Note: the PDK is modified. The flow below ran on IHP SG13G2 with a modified .lib file, in which the cells' delays, pin capacitances and power were randomly rescaled. The results are therefore not those of the original IHP SG13G2. The other PDK files (.lef, .gds, wire RC) are unchanged.

===== src/rtl/inst_fetch.sv =====
`default_nettype none
// ============================================================================
// Module   : inst_fetch
// Purpose  : Instruction-fetch stage sitting behind the pc block. Runs a
//            single-outstanding req/ack read on the instruction-memory bus,
//            writes the fetched word and its address into the IF/ID register,
//            parks a word in a one-entry hold buffer while decode is stalled,
//            and drops in-flight fetches when a branch is taken.
// Revision : 1.0 - initial release
// ----------------------------------------------------------------------------
// Ports
//   clk            in   system clock, rising edge
//   rst            in   synchronous active-low reset
//   pc_i           in   current PC from the pc block
//   branchEnable_i in   branch taken this cycle (flush)
//   stall_i        in   decode stall, IF/ID must hold
//   pcStall_o      out  tells pc to hold its value
//   memReq_o       out  instruction-memory read request
//   memAddr_o      out  read address, stable while memReq_o=1
//   memAck_i       in   memory acknowledge, data valid same cycle
//   memData_i      in   read data
//   id_pc_o        out  IF/ID address of id_inst_o
//   id_inst_o      out  IF/ID instruction word
//   id_valid_o     out  IF/ID holds a real instruction
// ============================================================================
module inst_fetch #(
    parameter int                ADDR_W   = 32,
    parameter int                DATA_W   = 32,
    parameter logic [DATA_W-1:0] NOP_INST = 32'h0000_0000
) (
    input  logic              clk,
    input  logic              rst,
    input  logic [ADDR_W-1:0] pc_i,
    input  logic              branchEnable_i,
    input  logic              stall_i,
    output logic              pcStall_o,
    output logic              memReq_o,
    output logic [ADDR_W-1:0] memAddr_o,
    input  logic              memAck_i,
    input  logic [DATA_W-1:0] memData_i,
    output logic [ADDR_W-1:0] id_pc_o,
    output logic [DATA_W-1:0] id_inst_o,
    output logic              id_valid_o
);

    typedef enum logic [1:0] {
        S_ISSUE = 2'd0,
        S_WAIT  = 2'd1,
        S_HOLD  = 2'd2
    } state_t;

    state_t            state_q, state_d;
    logic [ADDR_W-1:0] addr_q, addr_d;
    logic              discard_q, discard_d;
    logic [ADDR_W-1:0] hold_pc_q, hold_pc_d;
    logic [DATA_W-1:0] hold_inst_q, hold_inst_d;
    logic [ADDR_W-1:0] id_pc_q, id_pc_d;
    logic [DATA_W-1:0] id_inst_q, id_inst_d;
    logic              id_valid_q, id_valid_d;

    // Candidate instruction for IF/ID this cycle (from the bus or the hold buffer)
    logic              w_new_valid;
    logic [ADDR_W-1:0] w_new_pc;
    logic [DATA_W-1:0] w_new_inst;
    logic              w_ack_ok;

    // An ack only delivers an instruction if the fetch was not already
    // condemned by an earlier branch and no branch is flushing right now.
    assign w_ack_ok = (state_q == S_WAIT) && memAck_i && !discard_q && !branchEnable_i;

    assign memReq_o   = (state_q == S_WAIT);
    assign memAddr_o  = addr_q;
    // pc advances exactly once per delivered instruction, even when the word
    // is diverted into the hold buffer.
    assign pcStall_o  = !w_ack_ok;
    assign id_pc_o    = id_pc_q;
    assign id_inst_o  = id_inst_q;
    assign id_valid_o = id_valid_q;

    always_comb begin
        state_d     = state_q;
        addr_d      = addr_q;
        discard_d   = discard_q;
        hold_pc_d   = hold_pc_q;
        hold_inst_d = hold_inst_q;
        id_pc_d     = id_pc_q;
        id_inst_d   = id_inst_q;
        id_valid_d  = id_valid_q;
        w_new_valid = 1'b0;
        w_new_pc    = '0;
        w_new_inst  = NOP_INST;

        case (state_q)
            S_ISSUE: begin
                // On a branch pc loads the target at this edge; capture it next cycle.
                if (!branchEnable_i) begin
                    addr_d    = pc_i;
                    discard_d = 1'b0;
                    state_d   = S_WAIT;
                end
            end
            S_WAIT: begin
                if (memAck_i) begin
                    if (w_ack_ok && stall_i) begin
                        hold_pc_d   = addr_q;
                        hold_inst_d = memData_i;
                        state_d     = S_HOLD;
                    end else begin
                        state_d = S_ISSUE;
                        if (w_ack_ok) begin
                            w_new_valid = 1'b1;
                            w_new_pc    = addr_q;
                            w_new_inst  = memData_i;
                        end
                    end
                end else if (branchEnable_i) begin
                    // The bus transaction cannot be cancelled; let it finish and drop it.
                    discard_d = 1'b1;
                end
            end
            S_HOLD: begin
                if (branchEnable_i) begin
                    state_d = S_ISSUE;
                end else if (!stall_i) begin
                    state_d     = S_ISSUE;
                    w_new_valid = 1'b1;
                    w_new_pc    = hold_pc_q;
                    w_new_inst  = hold_inst_q;
                end
            end
            default: begin
                state_d = S_ISSUE;
            end
        endcase

        // IF/ID update: flush beats stall, stall beats load, otherwise bubble.
        if (branchEnable_i) begin
            id_valid_d  = 1'b0;
            id_inst_d   = NOP_INST;
            hold_pc_d   = '0;
            hold_inst_d = '0;
        end else if (stall_i) begin
            id_valid_d = id_valid_q;
        end else if (w_new_valid) begin
            id_valid_d = 1'b1;
            id_pc_d    = w_new_pc;
            id_inst_d  = w_new_inst;
        end else begin
            id_valid_d = 1'b0;
            id_inst_d  = NOP_INST;
        end
    end

    always_ff @(posedge clk) begin
        if (!rst) begin
            state_q     <= S_ISSUE;
            addr_q      <= '0;
            discard_q   <= 1'b0;
            hold_pc_q   <= '0;
            hold_inst_q <= '0;
            id_pc_q     <= '0;
            id_inst_q   <= NOP_INST;
            id_valid_q  <= 1'b0;
        end else begin
            state_q     <= state_d;
            addr_q      <= addr_d;
            discard_q   <= discard_d;
            hold_pc_q   <= hold_pc_d;
            hold_inst_q <= hold_inst_d;
            id_pc_q     <= id_pc_d;
            id_inst_q   <= id_inst_d;
            id_valid_q  <= id_valid_d;
        end
    end

endmodule
`default_nettype wire


===== config.mk =====
export PLATFORM = ihp-sg13g2
export DESIGN_NAME = inst_fetch
export DESIGN_NICKNAME = d
export VERILOG_FILES = /design/src/rtl/inst_fetch.sv
export SDC_FILE = /design/constraint.sdc
export NUM_CORES = 1
export LEC_CHECK = 0
export BUFFER_PORTS_ARGS = -buffer_cell sg13g2_buf_2
export CAP_MARGIN = 20
export CORE_MARGIN = 24
export CORE_UTILIZATION = 61
export CTS_BUF_LIST = sg13g2_buf_4 sg13g2_buf_8
export DETAILED_ROUTE_END_ITERATION = 8
export HOLD_SLACK_MARGIN = 0.05
export LIB_FILES = /design/modified/sg13g2_stdcell_typ_1p20V_25C.lib
export PLACE_DENSITY = 0.92
export SLEW_MARGIN = 25
export SYNTH_ARGS = -nofsm -noshare
export SYNTH_HDL_FRONTEND = slang
export SYNTH_SLANG_ARGS = --single-unit

===== constraint.sdc =====
create_clock -name clk -period 3.2 [get_ports clk]
set_clock_uncertainty 0.05 [all_clocks]
set_input_delay 0.96 -clock clk [delete_from_list [all_inputs] [get_ports clk]]
set_output_delay 0.96 -clock clk [all_outputs]
set_load 0.03 [all_outputs]

===== ihp-sg13g2_excerpts/config.mk =====
# Some lines of ihp-sg13g2/config.mk
# The design's config.mk overrides what is set with ?=.
export DONT_USE_CELLS += \
sg13g2_lgcp_1 \
sg13g2_sighold \
sg13g2_slgcp_1 \
sg13g2_dfrbp_2
export CORE_MARGIN ?= 17.5
export PLACE_DENSITY ?= 0.65
export MIN_ROUTING_LAYER    ?= Metal2
export MAX_ROUTING_LAYER    ?= Metal5

===== ihp-sg13g2_excerpts/tech.lef =====
# Some lines of ihp-sg13g2/lef/sg13g2_tech.lef
LAYER Metal2
  TYPE ROUTING ;
  DIRECTION VERTICAL ;
  PITCH 0.48 ;
  WIDTH 0.20 ;
END Metal2
LAYER Metal3
  TYPE ROUTING ;
  DIRECTION HORIZONTAL ;
  PITCH 0.42 ;
  WIDTH 0.20 ;
END Metal3
LAYER Metal4
  TYPE ROUTING ;
  DIRECTION VERTICAL ;
  PITCH 0.48 ;
  WIDTH 0.20 ;
END Metal4
LAYER Metal5
  TYPE ROUTING ;
  DIRECTION HORIZONTAL ;
  PITCH 0.42 ;
  WIDTH 0.20 ;
END Metal5
# Some lines of ihp-sg13g2/lef/sg13g2_stdcell.lef
SITE CoreSite
  CLASS CORE ;
  SIZE 0.48 BY 3.78 ;
END CoreSite

===== ihp-sg13g2_excerpts/setRC.tcl =====
# Some lines of ihp-sg13g2/setRC.tcl
# kohm/um and pF/um, for estimates until the routed wires are extracted.
set_layer_rc -layer Metal2 -resistance 2.53519E-03 -capacitance 1.69121E-04
set_layer_rc -layer Metal3 -resistance 1.54329E-03 -capacitance 1.82832E-04
set_layer_rc -layer Metal4 -resistance 6.31424E-04 -capacitance 1.66454E-04
set_layer_rc -layer Metal5 -resistance 6.84051E-04 -capacitance 8.57431E-05
set_wire_rc -signal -resistance 2.07259E-03 -capacitance 1.73072E-04
set_wire_rc -clock -resistance 2.48603E-03 -capacitance 1.44812E-04

===== ihp-sg13g2_excerpts/modified/cells.lib =====
/* modified .lib (not the original values) */
/* Excerpt of the modified library that the flow read. Cells: for some kinds of gate, the type with
   the most total area after synthesis of the first run. Some cells of the worst setup path after
   layout of the first run are included. Some of that path's arcs have their delay table, with only
   the index points near the path's slews and loads. Further tables are examples, with their first
   few index points only. Other cells, attributes and tables are omitted. */
/* /design/modified/sg13g2_stdcell_typ_1p20V_25C.lib (modified) */
library (sg13g2_stdcell_typ_1p20V_25C) {
  delay_model : table_lookup;
  capacitive_load_unit (1,pf);
  leakage_power_unit : "1pW";
  time_unit : "1ns";
  voltage_unit : "1V";
  nom_voltage : 1.2;
  power_lut_template (POWER_7x7ds1) {
    variable_1 : input_transition_time;
    variable_2 : total_output_net_capacitance;
  }
  lu_table_template (TIMING_DELAY_7x7ds1) {
    variable_1 : input_net_transition;
    variable_2 : total_output_net_capacitance;
  }
  power_lut_template (passive_POWER_7x1ds1) {
    variable_1 : input_transition_time;
  }
  cell (sg13g2_a21oi_1) {
    area : 9.072;
    cell_leakage_power : 164.847;
    pin (Y) {
      direction : "output";
      function : "!((A1*A2)+B1)";
      max_capacitance : 0.3;
      timing () {
        related_pin : "A1";
        timing_sense : negative_unate;
        timing_type : combinational;
        cell_rise (TIMING_DELAY_7x7ds1) {
          index_1 ("0.0186, 0.0966");
          index_2 ("0.001, 0.0234");
          values ( \
            "0.0576995, 0.219805", \
            "0.0893568, 0.259729" \
          );
        }
      }
      internal_power () {
        related_pin : "B1";
        rise_power (POWER_7x7ds1) {
          index_1 ("0.0186, 0.0966, 0.174");
          index_2 ("0.001, 0.0234, 0.039");
          values ( \
            "0.00127877, 0.00153391, 0.00151038", \
            "0.00124488, 0.00139201, 0.00141939", \
            "0.00133269, 0.00134835, 0.00138228" \
          );
        }
      }
    }
    pin (A1) {
      direction : "input";
      capacitance : 0.00316462;
    }
    pin (A2) {
      direction : "input";
      capacitance : 0.00320196;
    }
    pin (B1) {
      direction : "input";
      capacitance : 0.0030222;
    }
  }
  cell (sg13g2_and3_1) {
    area : 12.7008;
    cell_leakage_power : 271.325;
    pin (X) {
      direction : "output";
      function : "(A*B*C)";
      max_capacitance : 0.3;
      timing () {
        related_pin : "A";
        timing_sense : positive_unate;
        timing_type : combinational;
        cell_rise (TIMING_DELAY_7x7ds1) {
          index_1 ("0.0186, 0.0966, 0.174");
          index_2 ("0.001, 0.0234, 0.039");
          values ( \
            "0.0925974, 0.170473, 0.215755", \
            "0.125351, 0.203753, 0.249331", \
            "0.149194, 0.229177, 0.274778" \
          );
        }
      }
    }
    pin (A) {
      direction : "input";
      capacitance : 0.00256108;
    }
    pin (B) {
      direction : "input";
      capacitance : 0.00253955;
    }
    pin (C) {
      direction : "input";
      capacitance : 0.0025477;
    }
  }
  cell (sg13g2_buf_1) {
    area : 7.2576;
    cell_leakage_power : 174.301;
    pin (X) {
      direction : "output";
      function : "A";
      max_capacitance : 0.3;
    }
    pin (A) {
      direction : "input";
      capacitance : 0.00219549;
    }
  }
  cell (sg13g2_buf_2) {
    area : 9.072;
    pin (X) {
      direction : "output";
      function : "A";
      max_capacitance : 0.6;
      timing () {
        related_pin : "A";
        timing_sense : positive_unate;
        timing_type : combinational;
        cell_rise (TIMING_DELAY_7x7ds1) {
          index_1 ("0.0186, 0.0966");
          index_2 ("0.001, 0.0468, 0.078");
          values ( \
            "0.0358837, 0.0807693, 0.108779", \
            "0.0598454, 0.105423, 0.133402" \
          );
        }
        cell_fall (TIMING_DELAY_7x7ds1) {
          index_1 ("0.0966, 0.174");
          index_2 ("0.001, 0.0468");
          values ( \
            "0.0622904, 0.102495", \
            "0.0775565, 0.11898" \
          );
        }
      }
    }
    pin (A) {
      direction : "input";
      capacitance : 0.00254068;
    }
  }
  cell (sg13g2_dfrbpq_1) {
    area : 48.9888;
    cell_leakage_power : 1158.87;
    pin (Q) {
      direction : "output";
      function : "IQ";
      max_capacitance : 0.3;
      timing () {
        related_pin : "CLK";
        timing_sense : non_unate;
        timing_type : rising_edge;
        cell_rise (TIMING_DELAY_7x7ds1) {
          index_1 ("0.0186, 0.0966");
          index_2 ("0.001, 0.0234, 0.039");
          values ( \
            "0.162564, 0.230418, 0.275467", \
            "0.201638, 0.27009, 0.315259" \
          );
        }
      }
    }
    pin (CLK) {
      direction : "input";
      capacitance : 0.00357289;
      internal_power () {
        rise_power (passive_POWER_7x1ds1) {
          index_1 ("0.0186, 0.0966, 0.174");
          values ( \
            "0.0082851, 0.00799537, 0.00801517" \
          );
        }
      }
    }
    pin (D) {
      direction : "input";
      capacitance : 0.00183131;
    }
    pin (RESET_B) {
      direction : "input";
      capacitance : 0.00656179;
    }
    ff (IQ,IQN) {
      clear : "RESET_B'";
      clocked_on : "CLK";
      next_state : "D";
    }
  }
  cell (sg13g2_inv_1) {
    area : 5.4432;
    cell_leakage_power : 151.838;
    pin (Y) {
      direction : "output";
      function : "!(A)";
      max_capacitance : 0.3;
      timing () {
        related_pin : "A";
        timing_sense : negative_unate;
        timing_type : combinational;
        cell_rise (TIMING_DELAY_7x7ds1) {
          index_1 ("0.0186, 0.0966");
          index_2 ("0.001, 0.0234, 0.039");
          values ( \
            "0.0176856, 0.0730113, 0.110198", \
            "0.0342567, 0.109546, 0.148214" \
          );
        }
      }
    }
    pin (A) {
      direction : "input";
      capacitance : 0.0031542;
    }
  }
  cell (sg13g2_nand2_1) {
    area : 7.2576;
    cell_leakage_power : 155.992;
    pin (Y) {
      direction : "output";
      function : "!(A*B)";
      max_capacitance : 0.3;
      internal_power () {
        related_pin : "B";
        rise_power (POWER_7x7ds1) {
          index_1 ("0.0186, 0.0966, 0.174");
          index_2 ("0.001, 0.0234, 0.039");
          values ( \
            "0.00168797, 0.00181564, 0.00179428", \
            "0.00155596, 0.00169785, 0.00170234", \
            "0.00165664, 0.00164448, 0.00167659" \
          );
        }
      }
    }
    pin (A) {
      direction : "input";
      capacitance : 0.00357855;
    }
    pin (B) {
      direction : "input";
      capacitance : 0.00369287;
    }
  }
  cell (sg13g2_nand3_1) {
    area : 9.072;
    pin (Y) {
      direction : "output";
      function : "!(A*B*C)";
      max_capacitance : 0.3;
      timing () {
        related_pin : "C";
        timing_sense : negative_unate;
        timing_type : combinational;
        cell_fall (TIMING_DELAY_7x7ds1) {
          index_1 ("0.0186, 0.0966, 0.174");
          index_2 ("0.001, 0.0234");
          values ( \
            "0.0565796, 0.190588", \
            "0.082064, 0.221525", \
            "0.0988901, 0.247681" \
          );
        }
      }
    }
    pin (A) {
      direction : "input";
      capacitance : 0.00357091;
    }
    pin (B) {
      direction : "input";
      capacitance : 0.00373177;
    }
    pin (C) {
      direction : "input";
      capacitance : 0.00369417;
    }
  }
  cell (sg13g2_nor2b_1) {
    area : 9.072;
    cell_leakage_power : 342.579;
    pin (Y) {
      direction : "output";
      function : "!(A+!B_N)";
      max_capacitance : 0.3;
    }
    pin (A) {
      direction : "input";
      capacitance : 0.00283578;
    }
    pin (B_N) {
      direction : "input";
      capacitance : 0.00219795;
    }
  }
  cell (sg13g2_nor2b_2) {
    area : 12.7008;
    pin (Y) {
      direction : "output";
      function : "!(A+!B_N)";
      max_capacitance : 0.6;
      timing () {
        related_pin : "B_N";
        timing_sense : positive_unate;
        timing_type : combinational;
        cell_rise (TIMING_DELAY_7x7ds1) {
          index_1 ("0.0186, 0.0966, 0.174");
          index_2 ("0.001, 0.0468, 0.078");
          values ( \
            "0.0510622, 0.139088, 0.197457", \
            "0.0757796, 0.163883, 0.222437", \
            "0.0921895, 0.180808, 0.239339" \
          );
        }
      }
    }
    pin (A) {
      direction : "input";
      capacitance : 0.0055015;
    }
    pin (B_N) {
      direction : "input";
      capacitance : 0.00260006;
    }
  }
  cell (sg13g2_o21ai_1) {
    area : 9.072;
    cell_leakage_power : 343.194;
    pin (Y) {
      direction : "output";
      function : "!((A1+A2)*B1)";
      max_capacitance : 0.3;
      timing () {
        related_pin : "A1";
        timing_sense : negative_unate;
        timing_type : combinational;
        cell_rise (TIMING_DELAY_7x7ds1) {
          index_1 ("0.0186, 0.0966, 0.174");
          index_2 ("0.001, 0.0234, 0.039");
          values ( \
            "0.0441154, 0.147594, 0.218449", \
            "0.0629299, 0.168981, 0.240024", \
            "0.0751634, 0.187285, 0.258587" \
          );
        }
      }
    }
    pin (A1) {
      direction : "input";
      capacitance : 0.00300068;
    }
    pin (A2) {
      direction : "input";
      capacitance : 0.00297313;
    }
    pin (B1) {
      direction : "input";
      capacitance : 0.00285657;
    }
  }
  cell (sg13g2_or2_1) {
    area : 9.072;
    cell_leakage_power : 306.77;
    pin (X) {
      direction : "output";
      function : "(A+B)";
      max_capacitance : 0.3;
      timing () {
        related_pin : "A";
        timing_sense : positive_unate;
        timing_type : combinational;
        cell_rise (TIMING_DELAY_7x7ds1) {
          index_1 ("0.0186, 0.0966, 0.174");
          index_2 ("0.001, 0.0234");
          values ( \
            "0.0496027, 0.10766", \
            "0.0823068, 0.140825", \
            "0.103397, 0.16268" \
          );
        }
      }
    }
    pin (A) {
      direction : "input";
      capacitance : 0.00244406;
    }
    pin (B) {
      direction : "input";
      capacitance : 0.00227415;
    }
  }
  cell (sg13g2_tiehi) {
    area : 7.2576;
    cell_leakage_power : 88.2605;
    pin (L_HI) {
      direction : "output";
      function : "1";
    }
  }
}

# results with the modified .lib
After elaboration in Yosys (flattened, before gate mapping)
Cells that the tools add are included.

Bits in registers: 164. Input port bits: 69. Output and inout bits: 99. Word-level logic and storage cells: 59.

Equality and inequality tests: 7. Multiplexer cells: 26. Bitwise operators: 3. Reductions and logical operators: 15.

Operators by type and width (count): 32-bit 2-to-1 mux (7); 32-bit one-hot mux with 2 select lines (2); 2-bit 2-to-1 mux (5); 1-bit 2-to-1 mux (9); 3-bit AND reduction (3); 2-bit inequality test (second input constant) (3); 2-bit one-hot mux with 3 select lines (1); 1-bit logical AND (4); 1-bit one-hot mux with 2 select lines (2); 4-bit AND reduction (1); 1-bit logical NOT (3); 3-bit inequality test (second input constant) (1); 1-bit inverter (3); 2-bit by 1-bit equality test with 1-bit output (second input constant) (1); 2-bit equality test (second input constant) (1); 2-bit logical NOT (1); 2-bit by 1-bit inequality test with 1-bit output (second input constant) (1); 2-bit AND reduction (1); 2-bit nonzero test (1); 2-bit OR reduction (1).

Longest topological paths before layout
Gate-level depths: netlist of the first run.

Depth in word-level cells: 9. Mapped depth: 8. Gate-level depth less buffers: 4.

Least setup slack after synthesis of the first run
Ideal clock, no wire load.

Kind: input-to-output. From: input port memAck_i. To: output port pcStall_o. Arrival: 1.288 ns. Data required time: 2.190 ns. Slack: 0.902 ns. Cell stages on the path: 2. Path buffers: 0. Cells stage by stage: nor2b_2 -> nand3_1.

Word-level cells in the longest chain between the ends: 4.

Ends and longest elaborated chain: from (decl) (line 39) `input logic memAck_i,`; 1-bit logical AND (3 in a row) (line 69) `assign w_ack_ok = (state_q == S_WAIT) && memAck_i && !discard_q && !branchEnable_i;`; 1-bit logical NOT (line 75) `assign pcStall_o = !w_ack_ok;`; to (decl) (line 36) `output logic pcStall_o,`.

No other way between the ends.

Final worst setup path of the first run
Ends and elaborated chain as after synthesis.

Use of the excerpt's cells after synthesis of the first run
Cells by type: dfrbpq_1 (count 164, total area 8034.2 µm²); a21oi_1 (count 162, total area 1469.7 µm²); nand2_1 (count 200, total area 1451.5 µm²); o21ai_1 (count 36, total area 326.6 µm²); nor2b_1 (count 35, total area 317.5 µm²); buf_1 (count 33, total area 239.5 µm²); inv_1 (count 34, total area 185.1 µm²); buf_2 (count 19, total area 172.4 µm²); and3_1 (count 2, total area 25.4 µm²); nor2b_2 (count 2, total area 25.4 µm²); nand3_1 (count 2, total area 18.1 µm²); or2_1 (count 1, total area 9.1 µm²); tiehi (count 1, total area 7.3 µm²); other types (11) (count 152, total area 1907.5 µm²); total (count 843, total area 14189.2 µm²).

Cell delays on the worst setup path of the routed design of the first run
With extracted wires. A load is pins plus wire; the timer also models wire resistance, so a delay can differ from the table's value at that load.

Kind: input-to-output. Input arrival: 0.9600 ns.

Arc by arc: buf_2 (arc A->X, transitions rise->rise, input wire delay 0.0003 ns, input slew 0.0006 ns, fanout 3, output load 0.0113 pF, cell delay 0.0403 ns, output arrival 1.0006 ns); nor2b_2 (arc B_N->Y, transitions rise->rise, input wire delay 0.0000 ns, input slew 0.0211 ns, fanout 5, output load 0.0239 pF, cell delay 0.0958 ns, output arrival 1.0965 ns); nand3_1 (arc C->Y, transitions rise->fall, input wire delay 0.0002 ns, input slew 0.0759 ns, fanout 1, output load 0.0144 pF, cell delay 0.1580 ns, output arrival 1.2546 ns); buf_2 (arc A->X, transitions fall->fall, input wire delay 0.0003 ns, input slew 0.1484 ns, fanout 1, output load 0.0351 pF, cell delay 0.1026 ns, output arrival 1.3575 ns).

Arrival: 1.3582 ns. Data required time: 2.1900 ns. Slack: 0.8318 ns.

# results with the modified .lib
==> flow_summary.ini, run 1 <==
[status]
status = finished with violations
violations = fanout limit

[clock_tree]
htreeDepth = 5
cts_buffer_depth = 3
cts_setup_buffers = 0
cts.sinks = 164
cts_root_buf = buf_8
clkTransAtPathRegs_ps = 20
clk_latency_ps = 180
post_cts_resized = 0
cts_buffers = 49
cts_tree = done
ctsHoldBuffers = 0

[drt]
metal4_length_mm = 1.15
wl_mm = 30.9
drc = 0
avgViaCountPerCell = 5.61
wl_per_cell_um = 24.9
via_count = 6970
ant_nets = 0
metal2Wirelength_mm = 17.0
drt_iter0_drc = 498
metal3_length_mm = 12.8
drt_pass1_iterations = 7

[pwr]
p_clk_share_pct = 41.4
leakage_nw = 662
swShare_pct = 21.1
ir_worst_vdd_mv = 11.2
finalPower_mw = 4.11
intPower_mw = 3.24
combPwrFrac_pct = 6.3
p_per_area_nw_per_um2 = 230
seq_power_share_pct = 52.3
switchingPower_mw = 0.867

[die]
core_area_um2 = 22400
core.rowCount = 39
initial_core_util_pct = 63.3
dieArea_um2 = 40200
dieHeight_um = 201
die_w_um = 201
io_pins = 168
tap_cells = 0

[grt]
first_global_vias = 7131
grt_max_degree = 17
grt_pass1_wl_mm = 47.7
grt_overflow = 0
grt_antenna_before_repair = 0
grtUsageTotal_pct = 10.3

[min_path]
hp-class = register to register

[placement]
gp_congestion = 0.536
hpwlAfterDp_mm = 23.9
io_buffers = 167

[timing]
slew_headroom_pct = 88.4
drv_slew = 0
tightestPinTransition_ps = 290
post-route-period-util_pct = 74.0
finalSetupViolations = 0
fin_tns_setup_ps = 0
fin_crit_ps = 2370
rsz0062_at_grt = no
drv_fanout = 1
holdWs_ps = 259
hold_viol_final = 0
max_freq_mhz = 422

[worst_setup_path]
timing.critical_path.mode_cell = buf_2
cp_slowest_cell = nand3_1
path_max_fanout = 5
critPathLaunchType = input port
cp.required_ps = 2190
arrival_ps = 1360
path_class = input port to output port
cp_cell_sequence = buf_2 > nor2b_2 > nand3_1 > buf_2
endpoint_kind = output port
cp_slowest_stage_delay_ps = 160

[finish]
syn_to_final_growth_pct = 26.2
layout_commonest_cell = nand2_1
num-nets-final = 1309
layout_common_cells = nand2_1, buf_2, dfrbpq_1, tiehi, a21oi_1
fillers = 952
n_antenna_cell = 0
layout-drive-gt1-share_pct = 20.3
final_util_pct = 79.8

[yosys]
synth_ff_type = dfrbpq_1
synth_area_um2 = 14200
synth.distinct_cells = 24
yosysWarnings = 1
syn_inst = 843
synth_seq_cells = 164
seq_area_frac_synth_pct = 56.6
syn_area_per_cell_um2 = 16.8

[run]
drv_cap = 0
worst max-delay path: cells and delay by family:
kind | cells | cell delay [ps]
and+or+nand+nor | 2 | 260
buffers and inverters | 2 | 140
cells in the mapped netlist (2+ instances only):
cell type | number | area, µm²
nand2_1 | 200 | 1450
dfrbpq_1 | 164 | 8030
a21oi_1 | 162 | 1470
o21ai_1 | 36 | 327
nor2b_1 | 35 | 318
inv_1 | 34 | 185
buf_1 | 33 | 240
a221oi_1 | 32 | 464
a22oi_1 | 32 | 347
nand2b_1 | 32 | 290
nand2_2 | 28 | 305
buf_2 | 19 | 172
buf_4 | 16 | 232
buf_16 | 3 | 136
buf_8 | 3 | 70.8
nor3_1 | 3 | 27.2
and3_1 | 2 | 25.4
nand3_1 | 2 | 18.1
nor2b_2 | 2 | 25.4
per-layer routing:
metal	part of all wire [%]	track usage, %	up-vias
Metal1	-	-	3619
Metal2	55	27.0	3135
Metal3	41	15.3	214
Metal4	3.7	0.222	2
Metal5	0.019	0	-
path summary, 6_finish.rpt:
check,start,endpoint,slack [ps],cells past startpoint
worst min register to register,state_q[1],state_q[0],260,1
worst max-delay path,memAck_i,pcStall_o,830,4
worst min-delay path,state_q[1],state_q[0],260,1
worst max register to register,state_q[0],id_pc_o[20],1630,6
state kept, by name, indices dropped and copies added (netlist names):
register / cells
discard_q: 1
hold_inst_q: 32
hold_pc_q: 32
id_inst_o: 32
id_pc_o: 32
id_valid_o: 1
memAddr_o: 32
state_q: 2
through the flow:
step	setup WS [ps]	area [µm²]	instances
finish	832	17900	1242
global route	815	17900	1242
CTS	833	17900	1242
detailed placement	834	16700	1189
global placement	850	16700	1189
floorplan	902	15400	1006
power by group through the flow:
stage / clock [mW] / sequential, mW / combinational (mW)
floorplan: 0 / 2.18 / 0.139
global placement: 0 / 2.16 / 0.246
detailed placement: 0 / 2.16 / 0.252
CTS: 1.71 / 2.15 / 0.254
global route: 1.80 / 2.15 / 0.285
finish: 1.70 / 2.15 / 0.259
area by class of cell:
| cell class | instances | area (µm²) | share of cell area [%] |
|---|---|---|---|
| inverter | 34 | 185 | 1.03 |
| tie | 164 | 1190 | 6.65 |
| timing repair buffer | 257 | 2170 | 12.1 |
| clock buffer | 53 | 1210 | 6.78 |
| multi-input combinational | 570 | 5110 | 28.6 |
| sequential | 164 | 8030 | 44.9 |
cells by family after synthesis:
logic type	share of synthesized area (%)
DFF	56.6
buffers and inverters	7.30
AOI/OAI and AO/OA	18.5
and+or+nand+nor	17.5
other	0.0511
No activity file was read; power rests on OpenSTA's default activity.
==> run 2, diff against run 1 <==
Settings changed: CORE_UTILIZATION 61 to 57, PLACE_DENSITY 0.92 to 0.87.
Clock period 3.2 ns to 2.25 ns, I/O delays scaled along.
# results with the modified .lib
==> run 2 against run 1 <==
Effect of this change: the run still ends with fanout limit unresolved; critical endpoint unchanged; final area increased by 0.56%; clock power increased by 42%; critical path type unchanged; setup slack got worse by 360 ps; clock-buffer cell count unchanged.
==> flow_summary.ini, run 2 (same netlist as run 1, synthesis figures left out) <==
[status]
status = finished with violations
violations = fanout limit

[clock_tree]
post_cts_resized = 0
cts_root_buf = buf_8
cts_buffer_depth = 3
cts_tree = done
cts_setup_buffers = 0
clk_latency_ps = 180
htreeDepth = 5
cts.sinks = 164
clkTransAtPathRegs_ps = 20
cts_buffers = 49
ctsHoldBuffers = 0

[drt]
via_count = 6833
wl_per_cell_um = 24.4
drt_pass1_iterations = 5
avgViaCountPerCell = 5.45
ant_nets = 0
drt_iter0_drc = 451
drc = 0
wl_mm = 30.7

[timing]
holdWs_ps = 254
max_freq_mhz = 563
post-route-period-util_pct = 78.9
finalSetupViolations = 0
slew_headroom_pct = 88.8
fin_crit_ps = 1780
fin_tns_setup_ps = 0
drv_fanout = 1
rsz0062_at_grt = no
drv_slew = 0
tightestPinTransition_ps = 282
hold_viol_final = 0

[finish]
stdcell_area_um2 = 18000
fillers = 1129
layout-drive-gt1-share_pct = 20.7
n_antenna_cell = 0
layout_commonest_cell = nand2_1
layout_common_cells = nand2_1, buf_2, dfrbpq_1, tiehi, a21oi_1
syn_to_final_growth_pct = 26.9
final_util_pct = 73.8
num-nets-final = 1321

[pwr]
leakage_nw = 829
ir_worst_vdd_mv = 4.27
p_per_area_nw_per_um2 = 325

[min_path]
hp-class = register to register

[die]
tap_cells = 0
core_area_um2 = 24400
io_pins = 168
dieHeight_um = 206
die_w_um = 206
core.rowCount = 41
dieArea_um2 = 42300
initial_core_util_pct = 58.2

[worst_setup_path]
endpoint_kind = output port
arrival_ps = 1050
critPathLaunchType = input port
path_max_fanout = 5
path_class = input port to output port
cp.required_ps = 1520

[grt]
first_global_vias = 7220
grt_pass1_wl_mm = 48.0
grtUsageTotal_pct = 9.74
grt_antenna_before_repair = 0
grt_overflow = 0
grt_max_degree = 17

[run]
drv_cap = 0

[placement]
gp_congestion = 0.546
hpwlAfterDp_mm = 23.9
place_area_um2 = 16800
io_buffers = 167
[run 2: power by group]
part / internal, mW / switching [mW]
Combinational: 0.114 / 0.256
Clock: 1.48 / 0.931
Sequential: 3.02 / 0.0398
Total: 4.62 / 1.23
[run 2: cell type report]
type / count / area [µm²] / area share [%]
clock buffer: 53 / 1210 / 6.74
inverter: 34 / 185 / 1.03
multi-input combinational: 570 / 5110 / 28.4
sequential: 164 / 8030 / 44.6
tie: 164 / 1190 / 6.61
timing repair buffer: 269 / 2270 / 12.6
[run 2: worst max-delay path, cell delays in order]
cell     delay, ps
buf_2           40
nor2b_2        100
nand3_1        140
buf_2          100
[run 2: stage by stage]
| step | setup WS, ps | power [mW] | std cells |
|---|---|---|---|
| after floorplan | 522 | 3.30 | 1006 |
| after global placement | 472 | 3.43 | 1201 |
| after detailed placement | 447 | 3.44 | 1201 |
| after CTS | 467 | 5.85 | 1254 |
| after global routing | 433 | 6.04 | 1254 |
| final | 474 | 5.84 | 1254 |
[run 2: worst paths after layout]
check / slack, ps / depth (start not counted) / to / from
max: 470 / 4 / pcStall_o / memAck_i
max reg2reg: 880 / 6 / id_pc_o[25] / state_q[0]
min: 250 / 1 / state_q[0] / state_q[1]
min reg2reg: 250 / 1 / state_q[0] / state_q[1]
[run 2: per-layer routing]
layer | track usage, % | wire, µm | vias up | share of wire (%)
Metal5 | 0 | 1 | - | 0.0033
Metal4 | 0.272 | 1230 | 2 | 4.0
Metal3 | 14.5 | 12600 | 161 | 41
Metal2 | 25.4 | 16800 | 3024 | 55
Metal1 | - | - | 3646 | -
==> run 3, diff against run 2 <==
Clock period 2.25 ns to 1.8 ns, I/O delays scaled along.
# results with the modified .lib
==> run 3 against run 2 <==
Effect of this change: the run still ends with fanout limit unresolved; global-route usage barely moved; routed wire length about the same; critical path depth is the same; flip-flop and latch count is the same; sequential power is 25% higher; cell count is 0.32% higher; clock power up 27%.
==> flow_summary.ini, run 3 (same netlist as run 1, synthesis figures left out) <==
[drt]
via_count = 6897
avgViaCountPerCell = 5.48
drt_iter0_drc = 539
drc = 0
wl_per_cell_um = 24.4
wl_mm = 30.6
ant_nets = 0
drt_pass1_iterations = 5

[die]
dieHeight_um = 206
tap_cells = 0
core.rowCount = 41
core_area_um2 = 24400
initial_core_util_pct = 58.2
io_pins = 168
die_w_um = 206
dieArea_um2 = 42300

[clock_tree]
clk_latency_ps = 180
post_cts_resized = 0
ctsHoldBuffers = 0
htreeDepth = 5
cts_buffers = 49
cts_tree = done
clkTransAtPathRegs_ps = 20
cts_buffer_depth = 3
cts.sinks = 164
cts_setup_buffers = 0
cts_root_buf = buf_8

[worst_setup_path]
path_class = input port to output port
cp.required_ps = 1210
endpoint_kind = output port
critPathLaunchType = input port
path_max_fanout = 5
arrival_ps = 940

[timing]
slew_headroom_pct = 91.0
fin_tns_setup_ps = 0
post-route-period-util_pct = 84.9
tightestPinTransition_ps = 226
fin_crit_ps = 1530
max_freq_mhz = 654
rsz0062_at_grt = no
hold_viol_final = 0
finalSetupViolations = 0
drv_fanout = 1
post-route-worst-setup-slack_ps = 272
drv_slew = 0

[pwr]
ir_worst_vdd_mv = 8.76
finalPower_mw = 7.34
p_per_area_nw_per_um2 = 407
leakage_nw = 823

[placement]
place_ws_ps = 218
io_buffers = 167
hpwlAfterDp_mm = 24.1
gp_congestion = 0.550
place_area_um2 = 16800

[grt]
grt_pass1_wl_mm = 47.8
grt_overflow = 0
grtUsageTotal_pct = 9.70
grt_max_degree = 17
first_global_vias = 7091
grt_antenna_before_repair = 0

[finish]
layout_common_cells = nand2_1, buf_2, dfrbpq_1, tiehi, a21oi_1
fillers = 1138
stdcell_area_um2 = 18000
layout-drive-gt1-share_pct = 20.7
num-nets-final = 1325
n_antenna_cell = 0
syn_to_final_growth_pct = 27.1
layout_commonest_cell = nand2_1
seqCellArea_um2 = 8030
multiInputGateArea_um2 = 5110

[run]
drv_cap = 0

[status]
status = finished with violations
violations = fanout limit

[min_path]
hp-class = register to register
## run 3: report_power, final
group	total (mW)	internal (mW)	switching, mW
registers	3.82	3.77	0.0495
clock network	3.05	1.85	1.20
logic	0.464	0.143	0.320
## run 3: layout make-up
cell class	count	area share, %
flip-flops and latches	164	44.5
multi-input cells	570	28.3
repair buffers	273	12.8
clock buffers	53	6.73
tie cells	164	6.60
inverters	34	1.03
## run 3: final timing paths
path         slack, ps  depth (start not counted)       start          to
max                270                          4    memAck_i   pcStall_o
min                250                          1  state_q[1]  state_q[0]
max reg2reg        460                          6  state_q[0]  id_pc_o[2]
min reg2reg        250                          1  state_q[1]  state_q[0]
## run 3: worst max-delay path: stages
cell     delay, ps
buf_2           40
nor2b_2        100
nand3_1        150
buf_2          100
## run 3: metrics by stage
step                      utilization [%]  hold WS (ps)  std cells
after global placement               68.9           242       1205
after floorplan                         -           224       1006
after CTS                            73.9           243       1258
after detailed placement             68.9           241       1205
final                                73.9           247       1258
after global routing                 73.9           267       1258
## run 3: metal layers
metal   up-vias  routed length [µm]  track usage, %  share of wire (%)
Metal2     3068               17000            25.8                 55
Metal4        0                1050               0                3.4
Metal1     3652                   -               -                  -
Metal3      177               12600            14.3                 41
Metal5        -                   0               0                  0
